File: src/rtl/sal_axi_apb_ports.sv
// AXI address and write-response skid buffers with an APB status/scratch register block.
// Each buffer holds two entries in order, with registered ready and valid.
`timescale 1ns/1ps

module sal_skid2 #(
  parameter int W = 8
) (
  input  logic         clk,
  input  logic         rst_n,
  input  logic         in_valid_i,
  output logic         in_ready_o,
  input  logic [W-1:0] in_data_i,
  output logic         out_valid_o,
  input  logic         out_ready_i,
  output logic [W-1:0] out_data_o
);
  logic [1:0]   cnt_q, cnt_d;
  logic         rdy_q, vld_q;
  logic [W-1:0] e0_q, e1_q;
  logic         push, pop;

  assign push = in_valid_i & rdy_q;
  assign pop  = vld_q & out_ready_i;

  always_comb begin
    cnt_d = cnt_q;
    if (push && !pop)      cnt_d = cnt_q + 2'd1;
    else if (!push && pop) cnt_d = cnt_q - 2'd1;
  end

  // Ready and valid are both derived from the next occupancy, so neither has a combinational input path.
  always_ff @(posedge clk) begin
    if (!rst_n) begin
      cnt_q <= 2'd0;
      rdy_q <= 1'b0;
      vld_q <= 1'b0;
    end else begin
      cnt_q <= cnt_d;
      rdy_q <= (cnt_d != 2'd2);
      vld_q <= (cnt_d != 2'd0);
    end
  end

  // e0 is always the oldest entry; a pop with one held and a push refills e0 directly.
  always_ff @(posedge clk) begin
    if (push && (cnt_q == 2'd0 || pop)) e0_q <= in_data_i;
    else if (pop)                       e0_q <= e1_q;
    if (push && !pop && cnt_q == 2'd1)  e1_q <= in_data_i;
  end

  assign in_ready_o  = rdy_q;
  assign out_valid_o = vld_q;
  assign out_data_o  = e0_q;
endmodule

module sal_axi_apb_ports #(
  parameter int ID_W    = 4,
  parameter int ADDR_W  = 32,
  parameter int PADDR_W = 12
) (
  input  logic               clk,
  input  logic               rst_n,
  input  logic               s_a_valid,
  output logic               s_a_ready,
  input  logic [ID_W-1:0]    s_a_id,
  input  logic [ADDR_W-1:0]  s_a_addr,
  input  logic [7:0]         s_a_len,
  input  logic [2:0]         s_a_size,
  input  logic [1:0]         s_a_burst,
  output logic               m_a_valid,
  input  logic               m_a_ready,
  output logic [ID_W-1:0]    m_a_id,
  output logic [ADDR_W-1:0]  m_a_addr,
  output logic [7:0]         m_a_len,
  output logic [2:0]         m_a_size,
  output logic [1:0]         m_a_burst,
  input  logic               m_b_valid,
  output logic               m_b_ready,
  input  logic [ID_W-1:0]    m_b_id,
  input  logic [1:0]         m_b_resp,
  output logic               s_b_valid,
  input  logic               s_b_ready,
  output logic [ID_W-1:0]    s_b_id,
  output logic [1:0]         s_b_resp,
  input  logic               psel,
  input  logic               penable,
  input  logic               pwrite,
  input  logic [PADDR_W-1:0] paddr,
  input  logic [31:0]        pwdata,
  output logic [31:0]        prdata,
  output logic               pready,
  output logic               pslverr
);
  localparam int AW = ID_W + ADDR_W + 13;
  localparam int BW = ID_W + 2;
  localparam logic [PADDR_W-1:0] REG_ID  = PADDR_W'(32'h00);
  localparam logic [PADDR_W-1:0] REG_SCR = PADDR_W'(32'h04);
  localparam logic [PADDR_W-1:0] REG_AC  = PADDR_W'(32'h08);
  localparam logic [PADDR_W-1:0] REG_BC  = PADDR_W'(32'h0C);
  localparam logic [PADDR_W-1:0] REG_ERR = PADDR_W'(32'h10);

  logic [AW-1:0] a_in, a_out;
  logic [BW-1:0] b_in, b_out;

  assign a_in = {s_a_id, s_a_addr, s_a_len, s_a_size, s_a_burst};
  assign {m_a_id, m_a_addr, m_a_len, m_a_size, m_a_burst} = a_out;
  assign b_in = {m_b_id, m_b_resp};
  assign {s_b_id, s_b_resp} = b_out;

  sal_skid2 #(.W(AW)) u_a_buf (
    .clk(clk), .rst_n(rst_n),
    .in_valid_i(s_a_valid), .in_ready_o(s_a_ready), .in_data_i(a_in),
    .out_valid_o(m_a_valid), .out_ready_i(m_a_ready), .out_data_o(a_out)
  );

  sal_skid2 #(.W(BW)) u_b_buf (
    .clk(clk), .rst_n(rst_n),
    .in_valid_i(m_b_valid), .in_ready_o(m_b_ready), .in_data_i(b_in),
    .out_valid_o(s_b_valid), .out_ready_i(s_b_ready), .out_data_o(b_out)
  );

  logic [31:0] scr_q, scr_d, acnt_q, acnt_d, bcnt_q, bcnt_d;
  logic [1:0]  err_q, err_d, err_set, err_clr;
  logic        access, rd_err, wr_en;
  logic [31:0] rd_data;

  assign access = psel & penable;

  always_comb begin
    rd_data = 32'd0;
    rd_err  = 1'b0;
    if (access) begin
      case (paddr)
        REG_ID:  rd_data = 32'h5341_0001;
        REG_SCR: rd_data = scr_q;
        REG_AC:  rd_data = acnt_q;
        REG_BC:  rd_data = bcnt_q;
        REG_ERR: rd_data = {30'd0, err_q};
        default: rd_err  = 1'b1;
      endcase
    end
  end

  assign prdata  = rd_data;
  assign pslverr = rd_err;
  assign pready  = 1'b1;
  assign wr_en   = access & pwrite & ~rd_err;

  always_comb begin
    scr_d   = (wr_en && paddr == REG_SCR) ? pwdata : scr_q;
    acnt_d  = (m_a_valid && m_a_ready) ? acnt_q + 32'd1 : acnt_q;
    bcnt_d  = (s_b_valid && s_b_ready) ? bcnt_q + 32'd1 : bcnt_q;
    err_set = {s_a_valid && s_a_ready && s_a_burst == 2'b11,
               s_b_valid && s_b_ready && s_b_resp != 2'b00};
    err_clr = (wr_en && paddr == REG_ERR) ? pwdata[1:0] : 2'b00;
    // Set is OR-ed in after the clear so a coincident event is never lost.
    err_d   = (err_q & ~err_clr) | err_set;
  end

  always_ff @(posedge clk) begin
    if (!rst_n) begin
      scr_q  <= 32'd0;
      acnt_q <= 32'd0;
      bcnt_q <= 32'd0;
      err_q  <= 2'b00;
    end else begin
      scr_q  <= scr_d;
      acnt_q <= acnt_d;
      bcnt_q <= bcnt_d;
      err_q  <= err_d;
    end
  end
endmodule

File: config.mk
export PLATFORM = ihp-sg13g2
export DESIGN_NAME = sal_axi_apb_ports
export DESIGN_NICKNAME = d
export VERILOG_FILES = /design/src/rtl/sal_axi_apb_ports.sv
export SDC_FILE = /design/constraint.sdc
export NUM_CORES = 1
export LEC_CHECK = 0
export BUFFER_PORTS_ARGS = -buffer_cell sg13g2_buf_2
export CAP_MARGIN = 20
export CORE_ASPECT_RATIO = 2
export CORE_UTILIZATION = 30
export DETAILED_ROUTE_END_ITERATION = 7
export PLACE_DENSITY_LB_ADDON = 0.1
export SLEW_MARGIN = 5
export SYNTH_ARGS = -nofsm -noshare
export SYNTH_HDL_FRONTEND = slang
export SYNTH_SLANG_ARGS = --single-unit
File: constraint.sdc
create_clock -name clk -period 1.75 [get_ports clk]
set_clock_uncertainty 0.1 [all_clocks]
set_input_delay 0.0875 -clock clk [delete_from_list [all_inputs] [get_ports clk]]
set_output_delay 0.0875 -clock clk [all_outputs]
set_load 0.1 [all_outputs]
### Word-level counts from Yosys, hierarchy flattened

Cells that the tools add are included.

* add/subtract/negate cells: 6
* eq/ne operators: 9
* multiplexer cells: 13
* bitwise logic cells: 11
* reductions and logical operators: 30

Operators by type and width (number)
* 32-bit case mux with 5 select lines: 1
* 49-bit two-way mux: 2
* 32-bit by 1-bit adder with 32-bit output (second input constant): 2
* 32-bit two-way mux: 1
* 12-bit by 4-bit equality test with 1-bit output (second input constant): 2
* 1-bit logical AND: 15
* 12-bit by 3-bit equality test with 1-bit output (second input constant): 1
* 12-bit by 5-bit equality test with 1-bit output (second input constant): 1
* 12-bit zero test: 1
* 6-bit two-way mux: 2
* 2-bit two-way mux: 5
* 2-bit nonzero test: 5
* 1-bit bitwise AND: 7
* 5-bit OR reduction: 1
* 2-bit by 1-bit adder with 2-bit output (second input constant): 2
* 2-bit by 1-bit equality test with 1-bit output (second input constant): 2
* 1-bit zero test: 4
* 2-bit zero test: 2
* 2-bit != test (second input constant): 2
* 2-bit by 1-bit subtractor with 2-bit output (second input constant): 2
* 2-bit bitwise AND: 1
* 2-bit equality test (second input constant): 1
* 1-bit logical OR: 2
* 1-bit two-way mux: 2
* other kinds (3): 3

* register bits after elaboration: 216
* input bits: 108
* output and inout port bits: 93
* logic and storage cells: 83

### Longest topological paths before layout

Gate-level depths: netlist (run 1).

* word-level depth: 11
* depth in mapped cells: 8
* depth with buffers taken out: 5

### Cells and area by module

From an unflattened synthesis (run 1), not the netlist that was laid out.

* cell total of the unflattened synthesis: 1140
* area, all modules: 20098.6 um^2

Modules (own cells, without submodules)
* sal_axi_apb_ports: times used 1, cells each 692, area an instance 10941.7 um^2, sequential area each 4800.9 um^2
* sal_skid2 at u_a_buf: times used 1, cells each 379, area an instance 7776.4 um^2, sequential area each 4996.9 um^2
* sal_skid2 at u_b_buf: times used 1, cells each 69, area an instance 1380.5 um^2, sequential area each 783.8 um^2

### Worst setup path before layout (run 1)

OpenSTA, ideal clock, no wires.

* path type: input port to output port
* start point: input port paddr[9]
* end point: output port prdata[16]
* data arrival time: 1523 ps
* data required time: 1562 ps
* setup slack: 40 ps
* stages: 6
* cells stage by stage: nor4_1 nand3_1 or3_1 buf_1 buf_2 a221oi_1

* longest elaborated chain between the ends: 3

Ends and longest elaborated chain
* start, declared: RTL line 88 `input logic [PADDR_W-1:0] paddr,`
* 12-bit by 5-bit equality test with 1-bit output (tied with other cells): RTL line 133 `case (paddr)`
* 32-bit case mux with 5 select lines (*): RTL line 133
* 32-bit two-way mux (*): RTL line 132 `if (access) begin`
* end, declared: RTL line 90 `output logic [31:0] prdata,`

Every way passes the cells marked *; elsewhere a longest branch is shown, timed or not.

### Worst setup path in the final report (run 1)

* start point: input port m_a_ready
* end point: register acnt_q[18]

* longest elaborated chain between the ends: 1

Ends and longest elaborated chain
* start, declared: RTL line 71 `input logic m_a_ready,`
* 1-bit logical AND: RTL line 151 `acnt_d = (m_a_valid && m_a_ready) ? acnt_q + 32'd1 : acnt_q;`
* end signal, assigned: RTL line 168 `acnt_q <= acnt_d;`
* end, declared: RTL line 122 `logic [31:0] scr_q, scr_d, acnt_q, acnt_d, bcnt_q, bcnt_d;`

No other way between the ends.
A chain may end at the register's enable or synchronous reset.

==> impl_metrics.ini, run 1 <==
[layout]
area_growth_pct = 35.3
final_common_cell = nor2_1
fillers = 3961
finalNonFillerCells = 1669
layout.nets = 1778
final_cell_mix = nor2_1 (229), tiehi (217), dfrbpq_1 (216)
postLayoutCellArea_um2 = 26100
n_antenna_cell = 0
final_layout_size_suffix_gt1_frac = 0.161

[worst_setup_path]
critPathLaunch = m_a_ready
start_kind = input port
slowest_delay_ns = 0.37
cp.required_ns = 1.79
cp_cell_sequence = dlygate4sd3_1 > buf_2 > nand4_1 > nor2_1 > buf_1 > buf_1 > nand4_1 > xor2_1 > nor2_1
cp_num_cells = 9
ff2ff_path_depth = 7
r2r_end = bcnt_q[22]$_SDFFE_PN0P_
crit_family = buffers and inverters
endpoint_kind = flip-flop
r2r-start = u_b_buf.out_valid_o$_SDFF_PN0_
cp.buffers_inverters = 4
regToRegSetupSlack_ns = 0.25
worstSetupEndpoint = acnt_q[18]$_SDFFE_PN0P_
slowest_stage = dlygate4sd3_1
crit_type = in2reg
cp_max_fo = 8
critical_path_arrival_ns = 1.62

[timing]
period_needed_ns = 1.59
fin_tns_setup_ns = 0
fanout_violations = 0
rsz0062_at_grt = false
post-route-period-util = 0.906
tightest_slew_ns = 0.422
final-setup-viol-count = 0
hold_violations = 0
fmax_ghz = 0.631
final_max_slew_viol_count = 0
worst_slack_ns = 0.164
relSlewSlack = 0.832

[route]
drc = 0
routedWlPerCell_um = 28.2
routedLengthmetal2_um = 26400
ant_nets = 0
wl_metal3_um = 19800
drt-vias-per-instance = 5.34
via_count = 8917
first_pass_iters = 4
drt_wl_total_um = 47100
route.metal4.wl_um = 875
drt_iter0_markers = 390

[clocking]
cts_setup_buffers = 0
post_cts_resized = 0
cts_sinks = 216
clockBufferDepth = 3
htreeDepth = 2
cts_hold_buf = 89
clkLatencyLatePin_ns = 0.26
root_buffer = buf_16
cts_buffers = 32
tritoncts = done
clk_pin_slew_ns = 0.03

[grt]
grt_use_metal3 = 0.110
overflow = 0
grt_pass1_vias = 9425
grt.total_usage = 0.0740
grt_max_degree = 9
antenna_found_initial = 0
grt.metal4_usage = 0
top_usage_layer = Metal2
use_metal2 = 0.193
grt_pass1_wl_um = 69800

[synth]
netlist_instances = 1099
netlist_top_cells_area = dfrbpq_1 (55%), nor2_1 (8.6%), mux2_1 (7.1%)
avgSynthCellArea_um2 = 17.6
syn_area_um2 = 19300
ys_seq_area_frac = 0.548
synthDominantCellAreaShare = 0.548
synth-seq-cells = 216
synth_ff_type = dfrbpq_1
ys_types = 33
yosysWarnings = 1
synth_area_leader_cell = dfrbpq_1

[die]
die-area_um2 = 84500
core_um2 = 63600
die_y_um = 394
taps = 0
die_w_um = 214
initial_core_util = 0.304
ioPinCount = 201
num_rows = 94

[placed_design]
dp_slack_ns = 0.211
post_dp_cell_area_um2 = 23200
hpwl_um = 38200
io_buffers = 199
dp.cells = 1547
gp_congestion = 0.575

[hold_path]
hold_path.class = in2reg

[run]
drv_cap = 0

[pwr]
p_leak_nw = 2490
power.total_mw = 17.5
p_per_area_nw_per_um2 = 671
ir_worst_vdd_mv = 8.38

[run_status]
outcome = finished clean
## worst min path at each step
stage                           start                   endpoint  slack (ns)  depth (start not counted)
after detailed placement   pwdata[19]     scr_q[19]$_SDFFE_PN0P_        0.16                          3
final                           rst_n     bcnt_q[6]$_SDFFE_PN0P_        0.03                          3
after global placement    m_b_resp[1]  u_b_buf.e1_q[1]$_DFFE_PP_        0.16                          3
after floorplan           m_b_resp[0]  u_b_buf.e1_q[0]$_DFFE_PP_        0.08                          2
after global routing           pwrite        err_q[0]$_SDFF_PN0_        0.01                          4
after CTS                      pwrite        err_q[1]$_SDFF_PN0_       0.003                          4
## registers in the layout, indices dropped and copies added (netlist names)
register / cells
acnt_q: 32
bcnt_q: 32
err_q: 2
scr_q: 32
u_a_buf.cnt_q: 2
u_a_buf.e1_q: 49
u_a_buf.in_ready_o: 1
u_a_buf.out_data_o: 49
u_a_buf.out_valid_o: 1
u_b_buf.cnt_q: 2
u_b_buf.e1_q: 6
u_b_buf.in_ready_o: 1
u_b_buf.out_data_o: 6
u_b_buf.out_valid_o: 1
## layout make-up
cell class | count | area (um^2) | area share
clock buffer | 33 | 1500 | 0.0573
inverter | 26 | 142 | 0.00541
multi-input combinational | 771 | 7780 | 0.298
sequential | 216 | 10600 | 0.405
tie | 217 | 1570 | 0.0602
timing repair buffer | 406 | 4570 | 0.175
## cells in the mapped netlist (30+ instances only)
library cell,number
a21oi_1,54
nand3_1,32
nor2_1,229
nand2_1,64
nor3_1,57
a22oi_1,30
dfrbpq_1,216
buf_1,52
xor2_1,33
o21ai_1,36
nand4_1,34
nand2b_1,43
mux2_1,76
## power breakdown
| part | switching, mW | total (mW) | internal [mW] |
|---|---|---|---|
| combinational | 3.19 | 4.42 | 1.24 |
| sequential | 0.438 | 8.88 | 8.44 |
| clock | 1.49 | 4.23 | 2.74 |
| total | 5.11 | 17.5 | 12.4 |
## metrics by stage
stage,hold WS [ns],util
after CTS,0.00261,0.411
after detailed placement,0.163,0.365
after global routing,0.0115,0.411
after global placement,0.160,0.365
after floorplan,0.0831,-
final,0.0331,0.411
## per-layer routing
metal   up-vias  part of all wire
Metal2     3981              0.56
Metal5        -                 0
Metal3      120              0.42
Metal4        0             0.019
Metal1     4816                 -
## logic make-up (layout without fill, tap and decap cells)
| kind of cell | Yosys count | after routing | synth area share |
|---|---|---|---|
| XOR/XNOR | 54 | 54 | 0.0406 |
| AO/OA/AOI/OAI | 129 | 129 | 0.0657 |
| buffers and inverters | 111 | 465 | 0.0497 |
| AND/OR/NAND/NOR | 512 | 512 | 0.225 |
| multiplexers | 76 | 76 | 0.0714 |
| other | 1 | 217 | 0.000376 |
| flip-flops | 216 | 216 | 0.548 |
## tightest hold or removal path, cell delays in order
cell,delay [ns]
buf_2,0.06
inv_1,0.14
nor2_1,0.07
Note: power is estimated with default switching activity, not from simulation.
==> inputs of run 2 (changes only) <==
--- a/config.mk
+++ b/config.mk
@@ -5,6 +5,7 @@
 export SDC_FILE = /design/constraint.sdc
 export NUM_CORES = 1
 export LEC_CHECK = 0
+export ABC_AREA = 1
 export BUFFER_PORTS_ARGS = -buffer_cell sg13g2_buf_2
 export CAP_MARGIN = 20
 export CORE_ASPECT_RATIO = 2
==> run 2 against run 1 <==
  * Design area rose by 5.7%
  * Register-to-register slack worse by 0.78 ns
  * Fmax decreased by 30%
  * Worst setup slack lost 0.69 ns
  * Critical path type is now reg2reg
  * Combinational power shrank 1%
  * Wire length fell by 12%
  * The run now ends with setup timing unresolved
  * Via count fell by 3.6%
  * Sequential cell count unchanged
  * Core utilization is 6.2 points higher
  * Critical path depth rose by 20
  * Area after synthesis decreased by 7.8%
  * Count of clock-buffer cells in the layout unchanged
==> impl_metrics.ini, run 2 <==
[worst_setup_path]
regToRegSetupSlack_ns = -0.53
cp.required_ns = 1.77
endpoint_kind = flip-flop
crit_family = buffers and inverters
critical_path_arrival_ns = 2.29
cp.buffers_inverters = 23
cp_max_fo = 3
crit_type = reg2reg
slowest_delay_ns = 0.18
slowest_stage = dfrbpq_2
start_kind = flip-flop
path_common_cell = buf_1

[route]
drt-vias-per-instance = 4.94
drt_iter0_markers = 266
route.metal4.wl_um = 708
via_count = 8596
routedLengthmetal2_um = 23500
drc = 0
first_pass_iters = 4
routedWlPerCell_um = 24.0
top_layer_used = Metal4
ant_nets = 0
drt_wl_total_um = 41700
wl_metal3_um = 17400

[die]
ioPinCount = 201
die_y_um = 380
die-area_um2 = 78700
num_rows = 90
initial_core_util = 0.305
die_w_um = 207
core_um2 = 58500
taps = 0

[synth]
synth_ff_type = dfrbpq_1
syn_area_um2 = 17800
netlist_top_cells_area = dfrbpq_1 (59%), mux2_1 (5.6%), a22oi_1 (5.1%)
ys_types = 29
netlist_instances = 1025
synthDominantCellAreaShare = 0.594
synth-seq-cells = 216
synth_area_leader_cell = dfrbpq_1
yosysWarnings = 1
avgSynthCellArea_um2 = 17.4
ys_seq_area_frac = 0.594
synthTopCellsByCount = dfrbpq_1 (216), inv_1 (152), o21ai_1 (95)
post-synth-top-count-cell = dfrbpq_1

[placed_design]
post_dp_cell_area_um2 = 23800
gp_congestion = 0.543
hpwl_um = 32500
io_buffers = 199
dp_slack_ns = -0.556

[timing]
hold_violations = 0
final-setup-viol-count = 30
fin_hold_ws_ns = 0.0445
final_max_slew_viol_count = 0
period_needed_ns = 2.28
post-route-period-util = 1.30
worst_slack_ns = -0.527
rsz0062_at_grt = true
fanout_violations = 0
relSlewSlack = 0.884
tightest_slew_ns = 0.291
fmax_ghz = 0.439

[clocking]
cts_sinks = 216
htreeDepth = 2
clkLatencyLatePin_ns = 0.25
tritoncts = done
root_buffer = buf_16
clockBufferDepth = 3
cts_buffers = 32
clk_pin_slew_ns = 0.03

[run]
drv_cap = 0

[layout]
final_common_cell = tiehi
fillers = 3430
layout.nets = 1849
n_antenna_cell = 0
area_growth_pct = 55.2
final_cell_mix = tiehi (217), dfrbpq_1 (212), buf_2 (196)
postLayoutCellArea_um2 = 27600
final_layout_size_suffix_gt1_frac = 0.247

[grt]
grt_pass1_wl_um = 63700
grt.total_usage = 0.0699
overflow = 0
grt_pass1_vias = 9340
grt_max_degree = 9
antenna_found_initial = 0

[pwr]
p_per_area_nw_per_um2 = 631
p_leak_nw = 2140
ir_worst_vdd_mv = 7.70

[run_status]
violations = setup timing
outcome = finished with violations

[hold_path]
hold_path.class = in2reg
run 2: cell count changes after synthesis, moves of 26 or more:
cell,previous run,this run
o21ai_1,36,95
nand4_1,34,8
nor2_1,229,77
inv_1,26,152
nand2b_1,43,3
a22oi_1,30,84
xor2_1,33,1
run 2: path summary, 6_finish.rpt:
kind                                  end  cells after the start                            from
hold / removal    acnt_q[28]$_SDFFE_PN0P_                      3                           rst_n
setup / recovery   bcnt_q[4]$_SDFFE_PN0P_                     29  u_b_buf.out_valid_o$_SDFF_PN0_
setup reg to reg   bcnt_q[4]$_SDFFE_PN0P_                     29  u_b_buf.out_valid_o$_SDFF_PN0_
hold reg to reg    scr_q[26]$_SDFFE_PN0P_                      2          scr_q[26]$_SDFFE_PN0P_
run 2: power by group:
group | total, mW | internal, mW | switching, mW
Combinational | 4.36 | 1.30 | 3.06
Sequential | 8.86 | 8.47 | 0.386
Clock | 4.22 | 2.74 | 1.48
Total | 17.4 | 12.5 | 4.92
run 2: layout make-up:
class	count	area, um^2	area share
Sequential cell	216	10600	0.383
Timing Repair Buffer	524	6610	0.239
Multi-Input combinational cell	597	6470	0.234
Tie cell	217	1570	0.0570
Clock buffer	33	1500	0.0542
Inverter	153	900	0.0326
run 2: kinds of logic after synthesis:
kind of cell    after synthesis  share of synthesized area
buf+inv                     211                     0.0705
simple gates                272                      0.129
flops                       216                      0.594
other cells                   1                   0.000408
xor+xnor                      6                    0.00489
compound gates              264                      0.145
mux                          55                     0.0560
run 2: worst register-to-register path, delay by kind of cell, from the launching register on:
kind | cells | stage delay, ns
AND/OR/NAND/NOR | 6 | 0.40
flip-flops | 1 | 0.18
buffers and inverters | 23 | 1.45
run 2: per-stage QoR:
step	TNS, ns	utilization	std cells	power (mW)
floorplan	-10.71	-	1241	12.1
global placement	-7.23	0.407	1562	13.1
detailed placement	-8.60	0.407	1562	13.2
CTS	-8.93	0.463	1718	17.6
global route	-16.54	0.473	1740	18.1
finish	-9.78	0.473	1740	17.4
run 2: layer usage:
metal / GRT usage / up-vias
Metal3: 0.107 / 85
Metal4: 0.000662 / 0
Metal5: 0 / -
Metal1: - / 4864
Metal2: 0.179 / 3647
run 2: timing repair:
action,in CTS,in global routing
pin swaps,18,29
hold buffers,87,0
endpoints found under the setup margin,41,65
setup buffers,40,49
hold endpoints to repair,144,0
resized for setup,31,75
cloned,0,0
